===== src/rtl/nonce_sweep_scheduler.sv =====
// nonce_sweep_scheduler
// Hands consecutive nonces of a work item to a SHA-256 core, keeps at most
// MAX_INFLIGHT of them outstanding, and reports either the first golden
// nonce returned by the core or that the range was exhausted.
// Optional build macro: NONCE_SWEEP_STATS_EN adds the stat_hashes counter;
// without it stat_hashes is tied to zero.
module nonce_sweep_scheduler #(
   parameter int LOOP_LOG2    = 0,
   parameter int DIFFICULTY   = 2,
   parameter int MAX_INFLIGHT = 4
) (
   input  logic         clk,
   input  logic         rst_n,
   input  logic         work_valid,
   output logic         work_ready,
   input  logic [255:0] work_midstate,
   input  logic [95:0]  work_data,
   input  logic [31:0]  work_nonce_start,
   input  logic [31:0]  work_nonce_end,
   input  logic         abort,
   input  logic         core_ready,
   output logic         core_issue,
   output logic [31:0]  core_nonce,
   output logic [255:0] core_midstate,
   output logic [95:0]  core_data,
   input  logic         core_done,
   input  logic [31:0]  core_done_nonce,
   input  logic [31:0]  core_hash_hi,
   output logic         res_valid,
   input  logic         res_ready,
   output logic         res_found,
   output logic [31:0]  res_nonce,
   output logic [31:0]  stat_hashes
);

   typedef enum logic [1:0] {IDLE, SWEEP, DRAIN, REPORT} state_t;

   // A hit needs the top 4*DIFFICULTY bits of the hash word to be zero.
   localparam int         HIT_SHIFT = 32 - 4 * DIFFICULTY;
   localparam logic [3:0] MAX_CNT   = 4'(MAX_INFLIGHT);

   // Reject unusable parameter values at elaboration time.
   if (LOOP_LOG2 < 0 || DIFFICULTY < 1 || DIFFICULTY > 8 ||
       MAX_INFLIGHT < 1 || MAX_INFLIGHT > 15) begin : g_bad_param
      $error("nonce_sweep_scheduler: parameter out of legal range");
   end

   state_t         state, state_nxt;
   logic [3:0]     inflight;
   logic [31:0]    nonce;
   logic [31:0]    nonce_end;
   logic [31:0]    hit_nonce;
   logic [255:0]   midstate_q;
   logic [95:0]    data_q;
   logic           hit_flag;
   logic           abort_seen;
   logic           accept;
   logic           issue;
   logic           done_counted;
   logic           hit_now;

   // Returns for an empty pipeline (e.g. stray results after reset) are dropped.
   assign done_counted = core_done && (inflight != 4'd0);
   assign hit_now      = done_counted && !hit_flag &&
                         ((core_hash_hi >> HIT_SHIFT) == 32'd0);
   assign accept       = (state == IDLE) && work_valid;

   // Next-state and issue decision.
   always_comb begin
      // NOTE: every output of this block gets a default first, so no path can
      // leave one unassigned and infer a latch.
      state_nxt = state;
      issue     = 1'b0;
      case (state)
         IDLE: begin
            if (work_valid) state_nxt = SWEEP;
         end
         SWEEP: begin
            issue = core_ready && (inflight < MAX_CNT) && !hit_flag &&
                    !hit_now && !abort;
            if (abort || hit_now || (issue && nonce == nonce_end))
               state_nxt = DRAIN;
         end
         DRAIN: begin
            if (inflight == 4'd0) state_nxt = abort_seen ? IDLE : REPORT;
         end
         REPORT: begin
            if (res_ready) state_nxt = IDLE;
         end
         default: state_nxt = IDLE;
      endcase
   end

   // State register.
   always_ff @(posedge clk or negedge rst_n) begin
      // NOTE: sequential state uses non-blocking assignments so every register
      // samples pre-edge values regardless of statement order.
      if (!rst_n) state <= IDLE;
      else        state <= state_nxt;
   end

   // Latched work item: nonce cursor, end, midstate and block tail.
   always_ff @(posedge clk or negedge rst_n) begin
      if (!rst_n) begin
         // NOTE: the wide work registers are reset too, so the core sees a
         // defined all-zero item before the first acceptance.
         nonce      <= 32'd0;
         nonce_end  <= 32'd0;
         midstate_q <= 256'd0;
         data_q     <= 96'd0;
      end else if (accept) begin
         nonce      <= work_nonce_start;
         nonce_end  <= work_nonce_end;
         midstate_q <= work_midstate;
         data_q     <= work_data;
      end else if (issue) begin
         nonce <= nonce + 32'd1;
      end
   end

   // Outstanding-nonce count; simultaneous issue and return cancel out.
   always_ff @(posedge clk or negedge rst_n) begin
      if (!rst_n) begin
         inflight <= 4'd0;
      end else begin
         case ({issue, done_counted})
            2'b10:   inflight <= inflight + 4'd1;
            2'b01:   inflight <= inflight - 4'd1;
            default: inflight <= inflight;
         endcase
      end
   end

   // First-hit capture and abort memory, both cleared on acceptance.
   always_ff @(posedge clk or negedge rst_n) begin
      if (!rst_n) begin
         hit_flag   <= 1'b0;
         hit_nonce  <= 32'd0;
         abort_seen <= 1'b0;
      end else if (accept) begin
         hit_flag   <= 1'b0;
         hit_nonce  <= 32'd0;
         abort_seen <= 1'b0;
      end else begin
         if (hit_now) begin
            hit_flag  <= 1'b1;
            hit_nonce <= core_done_nonce;
         end
         if (state == SWEEP && abort) abort_seen <= 1'b1;
      end
   end

`ifdef NONCE_SWEEP_STATS_EN
   logic [31:0] hash_count;

   // Wrapping count of results accepted from the core.
   always_ff @(posedge clk or negedge rst_n) begin
      if (!rst_n)            hash_count <= 32'd0;
      else if (done_counted) hash_count <= hash_count + 32'd1;
   end

   assign stat_hashes = hash_count;
`else
   assign stat_hashes = 32'd0;
`endif

   assign work_ready    = (state == IDLE);
   assign core_issue    = issue;
   assign core_nonce    = nonce;
   assign core_midstate = midstate_q;
   assign core_data     = data_q;
   assign res_valid     = (state == REPORT);
   assign res_found     = (state == REPORT) && hit_flag;
   assign res_nonce     = (state != REPORT) ? 32'd0 :
                          (hit_flag ? hit_nonce : nonce_end);

endmodule


===== config.mk =====
export PLATFORM = ihp-sg13g2
export DESIGN_NAME = nonce_sweep_scheduler
export DESIGN_NICKNAME = d
export VERILOG_FILES = /design/src/rtl/nonce_sweep_scheduler.sv
export SDC_FILE = /design/constraint.sdc
export NUM_CORES = 1
export LEC_CHECK = 0
export ABC_CLOCK_PERIOD_IN_PS = 1330
export BUFFER_PORTS_ARGS = -buffer_cell sg13g2_buf_4
export CAP_MARGIN = 20
export CORE_MARGIN = 20
export CORE_UTILIZATION = 44
export DETAILED_ROUTE_END_ITERATION = 6
export GPL_TIMING_DRIVEN = 0
export PLACE_DENSITY = 0.85
export SYNTH_ARGS = -nofsm -noshare
export SYNTH_HDL_FRONTEND = slang
export SYNTH_SLANG_ARGS = --single-unit
export TNS_END_PERCENT = 1

===== constraint.sdc =====
create_clock -name clk -period 1.33 [get_ports clk]
set_clock_uncertainty 0.05 [all_clocks]
set_input_delay 0.133 -clock clk [delete_from_list [all_inputs] [get_ports clk]]
set_output_delay 0.133 -clock clk [all_outputs]
set_load 0.02 [all_outputs]

==> results of run 1 <==
## cells in the mapped netlist (4+ instances only)
cell,instances,area [µm²]
inv_1,19,103
buf_8,6,142
nor2_1,23,167
buf_2,9,81.6
xor2_1,26,377
nor3_1,9,81.6
nand2b_1,4,36.3
and3_1,5,63.5
nand3_1,15,136
nand4_1,13,142
nor2b_1,4,36.3
mux2_1,386,7000
a22oi_1,10,108
o21ai_1,36,327
nor4_1,12,131
xnor2_1,23,334
dfrbpq_1,456,22300
a21oi_1,79,717
buf_1,107,777
nand2_1,168,1220
## worst max path at each step
| stage | endpoint | slack (ns) | cells past startpoint |
|---|---|---|---|
| finish | core_issue | -0.49 | 11 |
| global route | core_nonce[13]$_DFFE_PN0P_ | -0.62 | 11 |
| CTS | core_issue | -0.40 | 11 |
| detailed placement | core_nonce[4]$_DFFE_PN0P_ | -0.89 | 13 |
| global placement | core_midstate[176]$_DFFE_PN0P_ | -2.03 | 1 |
| floorplan | core_nonce[28]$_DFFE_PN0P_ | -0.05 | 6 |
## state kept, by name, indices dropped and copies added, names as in the netlist
signal / count
core_nonce: 32
core_midstate: 256
abort_seen: 1
inflight: 4
core_data: 96
hit_flag: 1
nonce_end: 32
state: 2
hit_nonce: 32
## metrics by stage
step	setup WS, ns	utilization (%)	total power, mW	instances	cell area, µm²
2_1_floorplan	-0.0534	-	39.3	1467	34900
3_3_place_gp	-2.03	61.7	50.9	2349	47700
3_5_place_dp	-0.887	63.1	51.5	2503	48800
4_1_cts	-0.401	79.0	66.7	3051	61100
5_1_grt	-0.625	81.0	72.2	3058	62600
6_report	-0.489	81.0	70.8	3058	62600
## power by group through the flow
stage	clock network, mW	logic, mW	registers, mW
4_1_cts	13.2	23.1	30.4
2_1_floorplan	0	6.65	32.7
3_5_place_dp	0	21.2	30.3
3_3_place_gp	0	20.6	30.3
5_1_grt	14.0	26.5	31.6
6_report	13.8	25.7	31.4
## cell type report
| class | count | area [µm²] | share of cell area [%] |
|---|---|---|---|
| Timing Repair Buffer | 1512 | 23000 | 36.7 |
| Buffer | 123 | 1580 | 2.52 |
| Tie cell | 32 | 232 | 0.371 |
| Inverter | 20 | 129 | 0.206 |
| Sequential cell | 456 | 22400 | 35.7 |
| Clock buffer | 81 | 3670 | 5.87 |
| Multi-Input combinational cell | 834 | 11700 | 18.6 |
## cells by family after synthesis
kind of cell | after synthesis | share of synthesized area (%)
muxes | 386 | 20.2
buffers and inverters | 145 | 3.33
DFF | 456 | 64.4
other | 1 | 0.0209
and+or+nand+nor | 269 | 6.43
xor gates and xnor gates | 49 | 2.05
AOI/OAI and AO/OA | 130 | 3.52
## critical path, delay by kind of cell (launching register included)
kind,cells,cell delay (ns)
AO/OA/AOI/OAI,1,0.21
buffers and inverters,8,0.63
flip-flops,1,0.18
AND/OR/NAND/NOR,2,0.25
## routing by layer
metal | global-route usage [%] | vias to the layer above | routed length (µm)
Metal1 | - | 8546 | -
Metal2 | 48.8 | 11000 | 81900
Metal3 | 27.2 | 1865 | 67700
Metal4 | 3.48 | 58 | 19800
Metal5 | 0.0333 | - | 435
## what timing repair did
action / 4_1_cts / 5_1_grt
pin swaps: 13 / 19
hold buffers: 450 / 0
setup endpoints to repair: 481 / 439
hold endpoints to repair: 451 / 0
setup buffers: 18 / 7
resized for setup: 211 / 254
==> impl_results.md, run 1 <==
* Netlist cell types at 36
* Mapped Area at 34700 µm²
* Sequential element share of the synthesized area at 64.4%
* First-pass GRT wire length at 211 mm
* Initial core utilization at 44.8%
* Top_reg_cell synth: dfrbpq_1
* WL final at 170 mm
* DRC at 5
* Fin. Hold Viols at 0
* Hold path endpoint: state[0]$_DFFE_PN0P_
* Worst endpoint data arrival time at 1.64 ns
* Combinational share of power at 36.3%
* Residual antenna-violating net count after detailed routing at 0
* Most frequent cells in the layout: buf_4 (888), dlygate4sd3_1 (450), dfrbpq_1 (440)
* Final period utilization at 137%
* Pre-antenna DRT Iters at 7
* R2R setup slack at -0.47 ns
* Number of tapcells at 0
* Status: finished, violations left
* Nets at 3540
* Crit path launch type: flip-flop
* Total vias in the final route at 21500
* Worst hold stages at 4
* WL per Instance at around 56 µm
* CP Class: flip-flop to primary output
* Unrepaired setup endpoints after global routing: true
* Hpwl dp at 97.1 mm
* Share of cells above drive strength 1 at between 40% and 50%
* Seq cells post-synth at 456
* Cell Pwr Density at 1130 nW/µm²
* Drt via density at approximately 7.0
* Type of destination of the critical path: primary output
* FF-to-FF path depth at 14
* Vias in the first global route at 20300
* Root buf cell: buf_16
* Max Freq at 550 MHz
* Largest net degree at the start of global routing at 17
* Crit-path max cell delay at 0.21 ns
* CTS tree: built
* Skew-Pair Late Insertion Delay at between 0.3 and 0.4 ns
* Clock power frac at 19.4%
* Number of H-tree levels at 4
* Final Critical Period at about 1.8 ns
* Diodes inserted at 0
* Worst-path maximum fanout at 4
* GRT Util Overall at 19.2%
* CORE AREA at 77400 µm²
* Peak supply drop at 0.0243 V
* Worst Tran Pin Value at 0.356 ns
* Area delta synth->final at 80.7%
* Gr ovfl total at 0
* Syn Inst Count at roughly 1400
* Reg power frac at 44.3%
* Port buffer count at 882
* Mapped Avg Cell Area at 24.1 µm²
* Cell Chain, Critical Path: buf_8 > nor3_2 > nand3_1 > o21ai_1 > buf_4 > buf_8 > inv_8 > buf_8 > buf_16 > buf_16 > buf_16
* Crit Reg-Reg Startpoint: hit_flag$_DFFE_PN0P_
* Hold slack final at 0.0662 ns
* CP startpoint: hit_flag$_DFFE_PN0P_
* Max Cap Viol at 0
* Most common cell after layout, fill and taps aside: buf_4
* Slowest CP cell: o21ai_1
* Die Area at 103000 µm²
* Switching power at between 20 and 25 mW
* Routability cong. at 0.683
* Max-fanout violation count at 1
* Initial antenna violation count at 0
* Switching Share at between 30% and 40%
* PnR worst setup slack at -0.489 ns
* Die X at 321 µm
* Fillers at 2045
* Fin Setup TNS at -24.58 ns
* Clock Path Buffers at 3
* Clk sinks at 456
* Violated checks: design-rule violations, max-fanout violations, negative setup slack
* YS warnings at 1
* Die Y-Extent at 321 µm
* DR iter-0 viols at 2050
* Worst-case headroom to the max-slew limit at 85.8%
* Req. time, crit path at between 1 and 1.5 ns
* Hold path start: abort
* # rows at between 70 and 80
* Worst Hold Class: input port to flip-flop
* P_int at 49.4 mW
* CTS clk-pin slew, worst paths at 0.03 ns
* Cts bufs inserted at 74
* Slew Viols, Final at 0
* Final setup violation count at 124
* Pleak at 1840 nW
* Reg-to-reg endpoint: core_nonce[4]$_DFFE_PN0P_
* I/O pin total at 939
Power figures use the tool's default switching activity.
==> run 2, diff against run 1 <==
--- a/config.mk
+++ b/config.mk
@@ -5,14 +5,14 @@
 export SDC_FILE = /design/constraint.sdc
 export NUM_CORES = 1
 export LEC_CHECK = 0
-export ABC_CLOCK_PERIOD_IN_PS = 1330
+export ABC_CLOCK_PERIOD_IN_PS = 1800
 export BUFFER_PORTS_ARGS = -buffer_cell sg13g2_buf_4
 export CAP_MARGIN = 20
-export CORE_MARGIN = 20
-export CORE_UTILIZATION = 44
+export CORE_AREA = 20 20 298 301
 export DETAILED_ROUTE_END_ITERATION = 6
+export DIE_AREA = 0 0 318 321
 export GPL_TIMING_DRIVEN = 0
-export PLACE_DENSITY = 0.85
+export PLACE_DENSITY = 0.83
 export SYNTH_ARGS = -nofsm -noshare
 export SYNTH_HDL_FRONTEND = slang
 export SYNTH_SLANG_ARGS = --single-unit
==> constraint.sdc (replaced) <==
create_clock -name clk -period 1.8 [get_ports clk]
set_clock_uncertainty 0.05 [all_clocks]
set_input_delay 0.18 -clock clk [delete_from_list [all_inputs] [get_ports clk]]
set_output_delay 0.18 -clock clk [all_outputs]
set_load 0.02 [all_outputs]
==> run 2 against run 1 <==
  * The run ends with max-fanout violations unresolved
  * Sequential share of layout area is 1.3 points higher
  * Die area decreased by 0.74%
  * Clock power fell by 28%
  * First-iteration DRC count decreased by 14%
  * Power fell by 29%
  * Final cell count decreased by 0.26%
  * Hold slack worse by 0.024 ns
  * Final area shrank 3.7%
  * Sequential cell count stayed put
  * Count of clock-buffer cells in the layout unchanged
  * Highest routed layer unchanged
==> impl_results.md, run 2 (synthesis gave the netlist of run 1 again) <==
* Status: finished, violations left (unchanged)
* Violated checks: max-fanout violations (was design-rule violations, max-fanout violations, negative setup slack)
* Nets at 3531 (was 3540)
* Cell Pwr Density at 835 nW/µm² (was 1130 nW/µm²)
* Hold slack final at 0.0418 ns (was 0.0662 ns)
* Number of tapcells at 0 (unchanged)
* R2R setup slack at 0.02 ns (was -0.47 ns)
* Max Freq at 557 MHz
* Gr ovfl total at 0 (unchanged)
* GRT Util Overall at 18.6% (was 19.2%)
* Final period utilization at 99.8%
* Combinational share of power at 34.6% (was 36.3%)
* Util after Layout at 78.8% (was 81.0%)
* Max FFs per register at 256 (unchanged)
* Hpwl dp at 97.2 mm (was 97.1 mm)
* Final Critical Period at 1.80 ns
* Req. time, crit path at 1.57 ns (was 1.15 ns)
* Worst Tran Pin Value at 0.429 ns (was 0.356 ns)
* Port buffer count at 882 (unchanged)
* Metal4 Usage GRT at 2.09% (was 3.48%)
* CP Class: flip-flop to primary output (unchanged)
* Pleak at 1850 nW (was 1840 nW)
* I/O pin total at 939 (unchanged)
* Die Y-Extent at 321 µm (about the same)
* Finished Layout Cells at 3050 (was 3058)
* Total vias in the final route at 19900 (was 21500)
* Clk sinks at 456 (unchanged)
* Initial antenna violation count at 2 (was 0)
* Residual antenna-violating net count after detailed routing at 0 (unchanged)
* Final setup violation count at 0 (was 124)
* Reg power frac at 45.6% (was 44.3%)
* Crit path launch type: flip-flop (unchanged)
* Area delta synth->final at 73.9% (was 80.7%)
* First-pass GRT wire length at 204 mm (was 211 mm)
* Routability cong. at 0.705 (was 0.683)
* P_int at 35.6 mW (was 49.4 mW)
* Most Used Layer, Global Route: Metal2 (unchanged)
* Number of H-tree levels at 4 (unchanged)
* Clock Path Buffers at 3 (unchanged)
* Vias in the first global route at 19700 (was 20300)
* Max Cap Viol at 0 (unchanged)
* Type of destination of the critical path: primary output (unchanged)
* Switching Share at 29.2% (was 30.3%)
* Clock power frac at 19.8% (was 19.4%)
* Metal2 usage at 47.3% (was 48.8%)
* Placed cell count at 2499 (was 2503)
* Max-fanout violation count at 1 (unchanged)
* CORE AREA at 76600 µm² (was 77400 µm²)
* Share of cells above drive strength 1 at 34.1% (was 40.8%)
* Worst-case headroom to the max-slew limit at 82.9% (was 85.8%)
* Worst endpoint data arrival time at 1.57 ns (was 1.64 ns)
* Metal3 Use GR at 27.2% (about the same)
* Switching power at 14.7 mW (was 21.4 mW)
* Die Area at 102000 µm² (was 103000 µm²)
* Drt via density at 6.54 (was 7.02)
* Skew-Pair Late Insertion Delay at 0.32 ns (was 0.34 ns)
* Worst-path maximum fanout at 8 (was 4)
* Largest net degree at the start of global routing at 17 (unchanged)
* Peak supply drop at 0.0213 V (was 0.0243 V)
* Fin. Hold Viols at 0 (unchanged)
* Worst Hold Class: input port to flip-flop (unchanged)
* Most frequent cells in the layout: buf_4 (888), dfrbpq_1 (456), dlygate4sd3_1 (447) (was buf_4 (888), dlygate4sd3_1 (450), dfrbpq_1 (440))
* WL final at 150 mm (was 170 mm)
* Pre-antenna DRT Iters at 5 (was 7)
* # rows at 73 (unchanged)
* Root buf cell: buf_16 (unchanged)
* Slew Viols, Final at 0 (unchanged)
* WL per Instance at 49.2 µm (was 55.5 µm)
* CTS clk-pin slew, worst paths at 0.03 ns (about the same)
* Cts bufs inserted at 74 (unchanged)
* Initial core utilization at 45.3% (was 44.8%)
* Die X at 318 µm (was 321 µm)
* DRC at 0 (was 5)
* DR iter-0 viols at 1757 (was 2050)
* Most common cell after layout, fill and taps aside: buf_4 (unchanged)
* Unrepaired setup endpoints after global routing: true (unchanged)
* CTS tree: built (unchanged)
## run 2: changes by cell type in the layout (fill, tap and decap cells not counted), moves of 4 or more
cell / delta
buf_8: -102
buf_1: +86
a21oi_1: +49
a21oi_2: -49
nand2_1: +36
nand2_2: -36
dfrbpq_1: +16
dfrbpq_2: -16
buf_2: +13
mux2_1: +4
mux2_2: -4
## run 2: final cells by class
| type | count | area, µm² |
|---|---|---|
| tie | 32 | 232 |
| sequential | 456 | 22300 |
| fill | 2196 | 16300 |
| timing repair buffer | 1503 | 21600 |
| antenna | 1 | 5.44 |
| buffer | 123 | 1100 |
| clock buffer | 81 | 3670 |
| inverter | 20 | 123 |
| multi-input combinational | 834 | 11200 |
## run 2: stage by stage
stage / power [mW] / area (µm²) / setup slack [ns] / TNS, ns
final: 50.3 / 60300 / 0.00406 / 0
after detailed placement: 38.0 / 48800 / -0.480 / -34.90
after global routing: 51.4 / 60300 / -0.153 / -0.850
after global placement: 37.6 / 47700 / -1.60 / -625.27
after floorplan: 29.0 / 34900 / 0.330 / 0
after CTS: 48.7 / 59900 / -0.130 / -0.254
## run 2: power by group through the flow
stage / logic [mW] / clock network (mW) / registers, mW
after floorplan: 4.91 / 0 / 24.1
after global placement: 15.2 / 0 / 22.4
after detailed placement: 15.6 / 0 / 22.4
after CTS: 16.6 / 9.72 / 22.4
after global routing: 18.1 / 10.2 / 23.2
final: 17.4 / 9.97 / 22.9
## run 2: final timing paths
kind                                         start                        endpoint  depth (start not counted)
setup / recovery              hit_flag$_DFFE_PN0P_                      core_issue                         12
hold / removal                work_nonce_start[20]      core_nonce[20]$_DFFE_PN0P_                          3
setup reg to reg              hit_flag$_DFFE_PN0P_      core_nonce[29]$_DFFE_PN0P_                         15
hold reg to reg            inflight[3]$_DFFE_PN0P_         inflight[3]$_DFFE_PN0P_                          2
max in group asynchronous                    rst_n  core_midstate[187]$_DFFE_PN0P_                          6
min in group asynchronous                    rst_n   core_midstate[68]$_DFFE_PN0P_                          2
## run 2: critical path: stages, from the launching register on
cell and delay (ns):
dfrbpq_1 0.19, buf_8 0.09, nor3_2 0.07, nand3_1 0.12
o21ai_1 0.16, buf_4 0.15, buf_16 0.07, inv_8 0.02
buf_16 0.07, buf_16 0.07, buf_16 0.07, buf_16 0.07
buf_16 0.08
## run 2: what timing repair did
action,in CTS,in global routing
setup buffers,8,16
hold endpoints to repair,447,0
pin swaps,3,7
resized for setup,26,44
endpoints found under the setup margin,262,224
hold buffers,447,0
cloned,0,0
## run 2: metal layers
metal   vias to the layer above  wire [µm]
Metal1                     8521          -
Metal2                    10200      75900
Metal3                     1148      63100
Metal4                       22      10800
Metal5                        -        344
